`src/rtl/pc_gen.sv`:
```
// rtl/pc_gen.sv - fetch PC generator with flush/stall handling and optional BTB (macro PC_GEN_BTB_EN)
module pc_gen #(
  parameter int                  PC_WIDTH    = 32,
  parameter logic [PC_WIDTH-1:0] RESET_PC    = '0,
  parameter int                  PC_STEP     = 4,
  parameter int                  BTB_ENTRIES = 4
) (
  input  logic                clk,
  input  logic                rst_n,
  input  logic                cpu_en,
  input  logic                if_stall,
  input  logic                if_flush,
  input  logic [PC_WIDTH-1:0] flush_pc,
  input  logic                bp_upd_en,
  input  logic [PC_WIDTH-1:0] bp_upd_pc,
  input  logic [PC_WIDTH-1:0] bp_upd_target,
  input  logic                bp_upd_taken,
  output logic [PC_WIDTH-1:0] pc,
  output logic                pc_valid,
  output logic                pc_pred_taken
);

  typedef enum logic {S_IDLE = 1'b0, S_RUN = 1'b1} state_t;

  state_t              r_state, w_state_nxt;
  logic [PC_WIDTH-1:0] r_pc, w_pc_nxt;
  logic                r_pc_valid, w_pc_valid_nxt;
  logic [PC_WIDTH-1:0] r_pend_pc, w_pend_pc_nxt;
  logic                r_pend_vld, w_pend_vld_nxt;
  logic                w_btb_hit;
  logic [PC_WIDTH-1:0] w_btb_target;

`ifdef PC_GEN_BTB_EN
  localparam int IDX_W = $clog2(BTB_ENTRIES);
  localparam int TAG_W = PC_WIDTH - IDX_W - 2;

  logic [BTB_ENTRIES-1:0] r_btb_vld;
  logic [TAG_W-1:0]       r_btb_tag [BTB_ENTRIES];
  logic [PC_WIDTH-1:0]    r_btb_tgt [BTB_ENTRIES];
  logic [IDX_W-1:0]       w_rd_idx;
  logic [IDX_W-1:0]       w_wr_idx;
  logic                   w_unused_lo;

  // Byte offset bits never take part in indexing or tagging.
  assign w_unused_lo  = ^bp_upd_pc[1:0];
  assign w_rd_idx     = r_pc[IDX_W+1:2];
  assign w_wr_idx     = bp_upd_pc[IDX_W+1:2];
  // Lookup reads registered state, so a same-edge update is seen only next cycle.
  assign w_btb_hit    = r_pc_valid & r_btb_vld[w_rd_idx] &
                        (r_btb_tag[w_rd_idx] == r_pc[PC_WIDTH-1:IDX_W+2]);
  assign w_btb_target = r_btb_tgt[w_rd_idx];

  // Valid bits: install on taken update, invalidate the indexed entry otherwise.
  always_ff @(posedge clk or negedge rst_n) begin
    if (!rst_n) begin
      r_btb_vld <= '0;
    end else if (bp_upd_en) begin
      r_btb_vld[w_wr_idx] <= bp_upd_taken;
    end
  end

  // Tag/target payload needs no reset; it is qualified by the valid bit.
  always_ff @(posedge clk) begin
    if (bp_upd_en && bp_upd_taken) begin
      r_btb_tag[w_wr_idx] <= bp_upd_pc[PC_WIDTH-1:IDX_W+2];
      r_btb_tgt[w_wr_idx] <= bp_upd_target;
    end
  end
`else
  logic w_unused_bp;

  // Update port kept for interface compatibility; nothing consumes it.
  assign w_unused_bp  = ^{bp_upd_en, bp_upd_pc, bp_upd_target, bp_upd_taken, BTB_ENTRIES[0]};
  assign w_btb_hit    = 1'b0;
  assign w_btb_target = '0;
`endif

  // State, fetch PC and pending-redirect registers.
  always_ff @(posedge clk or negedge rst_n) begin
    if (!rst_n) begin
      r_state    <= S_IDLE;
      r_pc       <= RESET_PC;
      r_pc_valid <= 1'b0;
      r_pend_pc  <= '0;
      r_pend_vld <= 1'b0;
    end else begin
      r_state    <= w_state_nxt;
      r_pc       <= w_pc_nxt;
      r_pc_valid <= w_pc_valid_nxt;
      r_pend_pc  <= w_pend_pc_nxt;
      r_pend_vld <= w_pend_vld_nxt;
    end
  end

  // Next-state and next-pc selection: flush > stall > prediction > sequential.
  always_comb begin
    w_state_nxt    = r_state;
    w_pc_nxt       = r_pc;
    w_pc_valid_nxt = r_pc_valid;
    w_pend_pc_nxt  = r_pend_pc;
    w_pend_vld_nxt = r_pend_vld;
    if (!cpu_en) begin
      // Frozen: pc held, redirects parked until the core is enabled again.
      w_state_nxt    = S_IDLE;
      w_pc_valid_nxt = 1'b0;
      if (if_flush) begin
        w_pend_pc_nxt  = flush_pc;
        w_pend_vld_nxt = 1'b1;
      end
    end else begin
      case (r_state)
        S_IDLE: begin
          // Wake-up edge presents the held or parked address without stepping.
          w_state_nxt    = S_RUN;
          w_pc_valid_nxt = 1'b1;
          w_pend_vld_nxt = 1'b0;
          if (if_flush) begin
            w_pc_nxt = flush_pc;
          end else if (r_pend_vld) begin
            w_pc_nxt = r_pend_pc;
          end
        end
        default: begin
          if (if_flush) begin
            w_pc_nxt       = flush_pc;
            w_pend_vld_nxt = 1'b0;
          end else if (if_stall) begin
            w_pc_nxt = r_pc;
          end else if (w_btb_hit) begin
            w_pc_nxt = w_btb_target;
          end else begin
            w_pc_nxt = r_pc + PC_WIDTH'(PC_STEP);
          end
        end
      endcase
    end
  end

  assign pc            = r_pc;
  assign pc_valid      = r_pc_valid;
  assign pc_pred_taken = w_btb_hit;

endmodule

```
`config.mk`:
```
export PLATFORM = asap7
export DESIGN_NAME = pc_gen
export DESIGN_NICKNAME = d
export VERILOG_FILES = /design/src/rtl/pc_gen.sv
export SDC_FILE = /design/constraint.sdc
export NUM_CORES = 1
export LEC_CHECK = 0
export ABC_AREA = 1
export BUFFER_PORTS_ARGS = -buffer_cell BUFx2_ASAP7_75t_R
export CAP_MARGIN = 20
export CORE_MARGIN = 0.5
export CORE_UTILIZATION = 39
export CORNER = BC
export DETAILED_ROUTE_END_ITERATION = 8
export SETUP_SLACK_MARGIN = 20.0
export SYNTH_ARGS = -nofsm -noshare
export SYNTH_HDL_FRONTEND = slang
export SYNTH_SLANG_ARGS = --single-unit
```
`constraint.sdc`:
```
# times in ps, capacitances in fF
create_clock -name clk -period 220 [get_ports clk]
set_input_delay 22 -clock clk [delete_from_list [all_inputs] [get_ports clk]]
set_output_delay 22 -clock clk [all_outputs]
set_load 2 [all_outputs]
```
=== Word level (Yosys, flattened, before mapping) ===
Cells that the tools add are included.
W data, S select, Z words.

* Output and inout port bits: 34
* Bits in writable memories: 0
* Memory bits (read-only): 0
* Memories: 0
* Input port bits: 103
* Bits in latches: 0
* Bits in registers: 67

* Multiply operators: 0
* Bitwise gates (word level): 1
* Equality and inequality tests: 3
* Add/sub/neg operators: 1
* Order comparisons: 0
* Muxes and demuxes: 12
* Div/mod/pow operators: 0
* Shift-type cells: 0
* Reductions and logical operators: 5

{| class="wikitable"
|+ Operator list
! cell !! count
|-
| $mux W32 || 5
|-
| $add A32 B3 Y32 const B || 1
|-
| $mux W1 || 7
|-
| $ne A2 B2 Y1 const B || 2
|-
| $reduce_and A2 Y1 || 2
|-
| $ne A3 B3 Y1 const B || 1
|-
| $reduce_and A3 Y1 || 1
|-
| $reduce_bool A3 Y1 || 1
|-
| $reduce_bool A2 Y1 || 1
|-
| $not A1 Y1 || 1
|}

=== Depth between registers and ports, before layout ===
Gate-level depths: netlist (run 1).

* Word-level depth: 4
* Gate-level depth with buffers: 9
* Mapped depth without buffers: 8

=== Worst setup path after synthesis (run 1) ===
No wires, ideal clock.

* Kind: reg2reg
* Start point: register r_pc[2] (netlist: pc[2])
* End point: register r_pc[27] (netlist: pc[27])
* Stages on the path, launching flop included: 9
* Setup time: 15.1 ps
* Data arrival time: 180.6 ps
* Path buffers: 0
* Clock period less this slack: 195.7 ps
* Data required time: 204.9 ps
* Slack: 24.3 ps
* Path through: DFFASRHQNx1 > NOR2x2 > NAND2x1 > NOR2x2 > NAND2x1 > INVx1 > NAND2x1 > NAND3x1 > AOI21x1

* Cells in the longest elaborated chain, start to end: 4

{| class="wikitable"
|+ RTL lines
! what !! line !! RTL
|-
| start: declaration || 26 || <nowiki>logic [PC_WIDTH-1:0] r_pc, w_pc_nxt;</nowiki>
|-
| start signal: assignment || 88 || <nowiki>r_pc <= w_pc_nxt;</nowiki>
|-
| $add A32 B3 Y32 || 132 || <nowiki>w_pc_nxt = r_pc + PC_WIDTH'(PC_STEP);</nowiki>
|-
| $mux W32 || 127 || <nowiki>end else if (if_stall) begin</nowiki>
|-
| $mux W32 || 124 || <nowiki>if (if_flush) begin</nowiki>
|-
| $mux W32 || 111 || <nowiki>case (r_state)</nowiki>
|}

No other way between the ends. The select of a mux whose other input is x is not followed.
A chain may end at the register's enable or synchronous reset.

=== Worst setup path after layout (run 1) ===
* Start point: register r_pc[15] (netlist: pc[15])
* End point: register r_pc[31] (netlist: pc[31])

Same word-level chain as after synthesis.

==> impl_metrics.csv, run 1 <==
group,metric,value,unit
clock_network,cts_tree,"built",
floorplanning,coreArea,170,sq um
timing,tns,0,ps
finish,antenna_cells,0,
floorplanning,die_h,14.2,microns
timing,setup_violations,0,
global_routing,gr-total-overflow,0,
clock_network,htree_levels,3,
global_routing,grtUsageTotal,0.0959,
clock_network,clk_pin_slew,16,ps
setup_path,cp-start-kind,"flip-flop",
finish,area.growth.synth_to_final,27.2,%
routing,dr_wl_m3,714,microns
yosys,syn_area_per_cell,0.129,sq um
yosys,yosysWarnings,1,
timing,hold_slack,3.12,ps
floorplanning,dieWidth,14.2,microns
setup_path,crit_end,"pc[31]",
clock_network,cts_root_buf,"BUFx4",
worst_hold_path,worstHoldPathCells,3,
clock_network,cts_sinks,67,
routing,final_antenna_net_count,0,
timing,skew,2.51,ps
timing,fin_ws,27.1,ps
setup_path,worstReg2RegEnd,"pc[31]",
timing,final.min_clock_period,193,ps
yosys,syn-instance-count,528,
pwr,power.density,16800,nW/um^2
place,portBuffers,69,
timing,rsz0062_at_grt,"false",
setup_path,timing.rr.start,"pc[15]",
finish,finalNetCount,848,
global_routing,grt_max_degree,49,
timing,hold_viol_final,0,
job,cap_violations,0,
yosys,seq_area_frac_synth,0.374,
floorplanning,ios,137,
pwr,leakage,42.7,nW
timing,fin_crit_sh,0.877,
finish,layout-drive-gt1-share,0.368,
setup_path,rrSetupSlack,27,ps
routing,wl_m4,116,microns
setup_path,crit_start,"pc[15]",
setup_path,reg2reg_depth,7,
routing,vias,5217,
clock_network,clock_latency,47,ps
place,dpl.hpwl,1.10,mm
timing,drv_slew,0,
timing,max_slew.worst_pin.slew,72.3,ps
finish,fillers,937,
setup_path,critPathCaptureType,"flip-flop",
pwr,peakVddDrop,3890,uV
floorplanning,num_rows,48,
yosys,syn-cell-area,68.0,sq um
yosys,yosysUniqueCellTypes,32,
global_routing,grt_pass1_vias,5047,
routing,wire_per_inst,1.78,microns
clock_network,clockBufferDepth,2,
setup_path,crit_fanout,5,
floorplanning,start_util,0.400,
place,gp_congestion,0.529,
routing,via_per_inst,6.17,
setup_path,worst-setup-path-type,"flip-flop to flip-flop",
timing,slew_headroom,0.774,
global_routing,grt_pass1_wl,2.40,mm
routing,dr.pass1.iters,5,
setup_path,required,253,ps
yosys,synth_seq_cells,67,
worst_hold_path,hold_path.class,"input pin to flip-flop",
routing,wl_m2,631,microns
routing,postRouteWirelength,1.50,mm
place,dp_slack,14.7,ps
outcome,outcome,"complete, no violations",
clock_network,cts_buffers,9,
finish,final-seq-area,25.4,sq um
floorplanning,die_area,202,sq um
timing,clock.fmax,5180,MHz
finish,multiInputGateArea,37.1,sq um
routing,drtIter0Drc,51,
setup_path,arrival,226,ps
routing,drc,0,
[state kept, by name, summed over array words and instances, names as in the netlist]
name        count
pc             32
r_pend_pc      32
pc_valid        1
r_pend_vld      1
r_state         1
[where the power goes]
part | total, W | internal, W | switching, W
clock | 0.000347 | 0.000182 | 0.000165
sequential | 0.000568 | 0.000485 | 0.0000829
combinational | 0.000535 | 0.000252 | 0.000283
total | 0.00145 | 0.000919 | 0.000531
[layer usage]
metal | part of all wire | global-route usage | vias up
M7 | 0 | 0 | -
M6 | 0 | 0 | 0
M5 | 0.026 | 0.0284 | 0
M4 | 0.077 | 0.0193 | 50
M3 | 0.48 | 0.183 | 261
M2 | 0.42 | 0.239 | 2866
M1 | - | - | 2040
[critical path, stage by stage, from the launching register on]
cell and delay (ps):
DFFASRHQNx1 56, NOR2x1 24, NAND2x1 22, NOR2x1 23
AND2x2 24, AOI21x1 10, OAI21x1 9, AOI21x1 10
[Yosys cell counts (all sizes together)]
master	instances	share of area
NAND2	90	0.12
INV	85	0.056
AND2	40	0.051
AND4	1	0.0015
AOI21	23	0.039
BUF	24	0.028
OR4	1	0.0015
TIELO	1	0.00064
NOR2	60	0.080
TIEHI	1	0.00064
OAI21	15	0.026
AO21	18	0.023
AO22	16	0.031
AO31	3	0.010
NOR3	1	0.0024
AOI22	8	0.017
XNOR2	1	0.0024
AOI211	14	0.036
AO221	1	0.0021
OR3	1	0.0013
DFFASRHQN	67	0.37
NAND3	15	0.035
OR2	3	0.0039
XOR2	2	0.0047
AND3	2	0.0026
OA21	35	0.053
[repair_timing]
item,in CTS,in global routing
setup buffers,0,10
pin swaps,0,1
endpoints found under the setup margin,5,14
resized for setup,1,3
endpoints found under the hold margin,56,11
hold buffers,56,11
gates cloned,0,0
[through the flow]
step / util / area (sq um) / power, W / std cells
after CTS: 0.498 / 84.6 / 0.00144 / 824
after detailed placement: 0.463 / 78.7 / 0.00107 / 753
after global routing: 0.508 / 86.5 / 0.00150 / 845
final: 0.508 / 86.5 / 0.00145 / 845
after global placement: 0.463 / 78.7 / 0.00106 / 753
after floorplan: - / 70.9 / 0.000945 / 594
[worst min-delay path by stage]
stage	start	slack (ps)	to
2_1_floorplan	rst_n	5	pc[0]
3_3_place_gp	cpu_en	28	r_state
3_5_place_dp	cpu_en	28	r_state
4_1_cts	flush_pc[18]	0.08	r_pend_pc[18]
5_1_grt	cpu_en	0.3	r_state
6_report	cpu_en	3	r_state
[logic make-up (layout without fill, tap and decap cells)]
kind of cell | after synthesis | in the layout | synth area share
flip-flops | 67 | 67 | 0.374
other | 2 | 68 | 0.00129
AND/OR/NAND/NOR | 214 | 214 | 0.297
AO/OA/AOI/OAI | 133 | 133 | 0.237
XOR/XNOR | 3 | 3 | 0.00708
buffers and inverters | 109 | 264 | 0.0834
[placed cells by master, fill, tap and decap left out]
cell type	instances
BUFx2	138
NAND2x1	85
INVx1	81
DFFASRHQNx1	67
TIEHIx1	67
NOR2x1	56
AND2x2	40
OA21x2	35
AOI21x1	23
BUFx3	22
AO21x1	18
AO22x1	16
OAI21x1	15
NAND3x1	15
AOI211x1	14
BUFx4	9
AOI22x1	8
BUFx6f	6
NAND2x2	5
NOR2x2	4
INVx2	3
OR2x2	3
AO31x2	3
INVx3	2
AND3x1	2
XOR2x2	2
BUFx8	2
AND4x1	1
OR4x1	1
OR3x1	1
XNOR2x2	1
AO221x1	1
NOR3x1	1
TIELOx1	1
BUFx12	1
[area by class of cell]
class,count,share of cell area
clock buffer,14,0.0191
clock inverter,1,0.000843
inverter,85,0.0438
multi-input combinational,350,0.429
sequential,67,0.294
tap,96,0.0324
tie,68,0.0344
timing repair buffer,164,0.147
Note: power is estimated with default switching activity, not from simulation.
==> inputs of run 2 (changes only) <==
--- a/config.mk
+++ b/config.mk
@@ -8,6 +8,7 @@
 export ABC_AREA = 1
 export BUFFER_PORTS_ARGS = -buffer_cell BUFx2_ASAP7_75t_R
 export CAP_MARGIN = 20
+export CORE_ASPECT_RATIO = 0.5
 export CORE_MARGIN = 0.5
 export CORE_UTILIZATION = 39
 export CORNER = BC
==> run 2 against run 1 <==
Critical path depth rose by 1. Routed wire length decreased by 3.2%. Non-clock buffer count down 2. Sequential share of layout area rose by 0.31 points. Utilization fell by 0.81 points. Clock power down 6.3%. Cell count fell by 3.4%. Fmax fell by 1.3%. Sequential power is essentially flat.
==> impl_metrics.csv, run 2 (synthesis results as in run 1) <==
group,metric,value,unit
outcome,outcome,"complete, no violations",
floorplanning,dieWidth,19.7,microns
clock_network,cts_sinks,67,
job,cap_violations,0,
timing,tns,0,ps
pwr,power.density,16600,nW/um^2
timing,rsz0062_at_grt,"true",
timing,drv_slew,0,
routing,final_antenna_net_count,0,
floorplanning,start_util,0.398,
place,dpl.hpwl,1.06,mm
finish,final_common_cell,"BUFx2",
timing,clock.fmax,5110,MHz
routing,postRouteWirelength,1.45,mm
pwr,pwr-share-comb,0.370,
floorplanning,num_rows,34,
global_routing,grt_pass1_wl,2.33,mm
floorplanning,die_h,10.3,microns
setup_path,crit_path_max_incr_delay,57,ps
clock_network,htree_levels,3,
setup_path,crit_top_cell,"NAND2x1",
setup_path,crit_fanout,5,
global_routing,grtUsageTotal,0.0899,
global_routing,grt_max_degree,46,
setup_path,critPathCaptureType,"flip-flop",
pwr,p_clk_frac,0.229,
timing,max_slew.worst_pin.slew,76.7,ps
finish,finalNetCount,846,
clock_network,cts_tree,"built",
clock_network,clock_latency,49,ps
setup_path,timing.rr.start,"pc[14]",
clock_network,cts_buffers,9,
timing,setup_violations,0,
global_routing,grt_pass1_vias,4819,
routing,wire_per_inst,1.78,microns
routing,drc,0,
timing,hold_viol_final,0,
pwr,peakVddDrop,4360,uV
setup_path,required,255,ps
floorplanning,coreArea,171,sq um
routing,drtIter0Drc,88,
timing,fin_crit_sh,0.889,
routing,vias,5218,
finish,layout_common_cells,"BUFx2 (139), NAND2x1 (85), INVx1 (81)",
timing,skew,4.23,ps
finish,layout-drive-gt1-share,0.368,
pwr,leakage,42.4,nW
setup_path,reg2reg_depth,8,
pwr,pwr-share-seq,0.401,
setup_path,cp-start-kind,"flip-flop",
place,gp_congestion,0.570,
pwr,intPower,0.000854,W
clock_network,cts_root_buf,"BUFx4",
clock_network,clk_pin_slew,19,ps
setup_path,worstReg2RegEnd,"pc[28]",
place,numPlacedInstances,726,
setup_path,crit_end,"pc[28]",
floorplanning,die_area,203,sq um
pwr,sw_frac_of_total,0.398,
finish,final_cells,816,
floorplanning,ios,137,
setup_path,cp_cell_sequence,"NOR2x1, NAND2x1, NOR2x1, NAND2x1, INVx1, NAND2x1, NAND3x1, AOI21x1",
finish,area.growth.synth_to_final,25.8,%
setup_path,crit_start,"pc[14]",
place,portBuffers,69,
setup_path,arrival,230,ps
worst_hold_path,hold_path.class,"input pin to flip-flop",
setup_path,rrSetupSlack,24,ps
global_routing,gr-total-overflow,0,
timing,final.min_clock_period,196,ps
clock_network,clockBufferDepth,2,
routing,via_per_inst,6.39,
setup_path,worst-setup-path-type,"flip-flop to flip-flop",
timing,hold_slack,1.96,ps
timing,slew_headroom,0.760,
pwr,p_sw,0.000564,W
routing,dr.pass1.iters,4,
finish,antenna_cells,0,
setup_path,critPathSlowestCell,"DFFASRHQNx1",
[run 2: changes by cell type in the layout (fill, tap and decap cells not counted), sizes merged]
cell	change
INV	+4
BUF	-6
CKINVDC	+1
[run 2: area by class of cell]
cell class | count | area [sq um]
clock buffers | 10 | 0.991
clock inverters | 6 | 0.787
fillers | 980 | 85.5
inverters | 85 | 3.79
multi-input cells | 350 | 37.1
flip-flops and latches | 67 | 25.4
well taps | 68 | 1.98
tie cells | 68 | 2.97
repair buffers | 162 | 12.6
[run 2: metrics by stage]
step	total power (W)	instance area, sq um	worst slack, ps	utilization
floorplan	0.000945	70.9	24.3	-
global placement	0.00106	78.1	18.5	0.457
detailed placement	0.00107	78.1	17.3	0.457
CTS	0.00141	84.8	19.9	0.496
global route	0.00147	85.6	16.7	0.500
finish	0.00142	85.6	24.5	0.500
[run 2: how the worst min path moves through the flow]
| stage | startpoint | to | depth (start not counted) |
|---|---|---|---|
| 5_1_grt | flush_pc[15] | r_pend_pc[15] | 3 |
| 6_report | flush_pc[15] | r_pend_pc[15] | 3 |
| 4_1_cts | cpu_en | r_state | 3 |
| 3_3_place_gp | cpu_en | r_state | 1 |
| 3_5_place_dp | cpu_en | r_state | 1 |
| 2_1_floorplan | rst_n | pc[0] | 0 |
[run 2: worst max-delay path: cells and delay by family (launching register included)]
kind,cells,cell delay (ps)
DFF,1,57
and+or+nand+nor,6,105
AOI/OAI and AO/OA,1,9
buffers and inverters,1,9
[run 2: power by group through the flow]
stage | clock network [W] | registers [W] | logic, W
final | 0.000325 | 0.000568 | 0.000525
after CTS | 0.000327 | 0.000571 | 0.000512
after detailed placement | 0 | 0.000582 | 0.000485
after global placement | 0 | 0.000581 | 0.000482
after floorplan | 0 | 0.000569 | 0.000375
after global routing | 0.000342 | 0.000574 | 0.000551
[run 2: routing by layer]
metal | track usage | vias up | wire [microns]
M1 | - | 2037 | -
M4 | 0.0236 | 58 | 99
M6 | 0 | 0 | 0
M3 | 0.166 | 229 | 656
M7 | 0 | - | 0
M2 | 0.233 | 2894 | 665
M5 | 0.0175 | 0 | 34
[run 2: timing repair]
action | 4_1_cts | 5_1_grt
endpoints found under the hold margin | 61 | 7
setup buffers | 0 | 5
gates resized for setup | 2 | 2
endpoints found under the setup margin | 6 | 16
hold buffers | 66 | 3
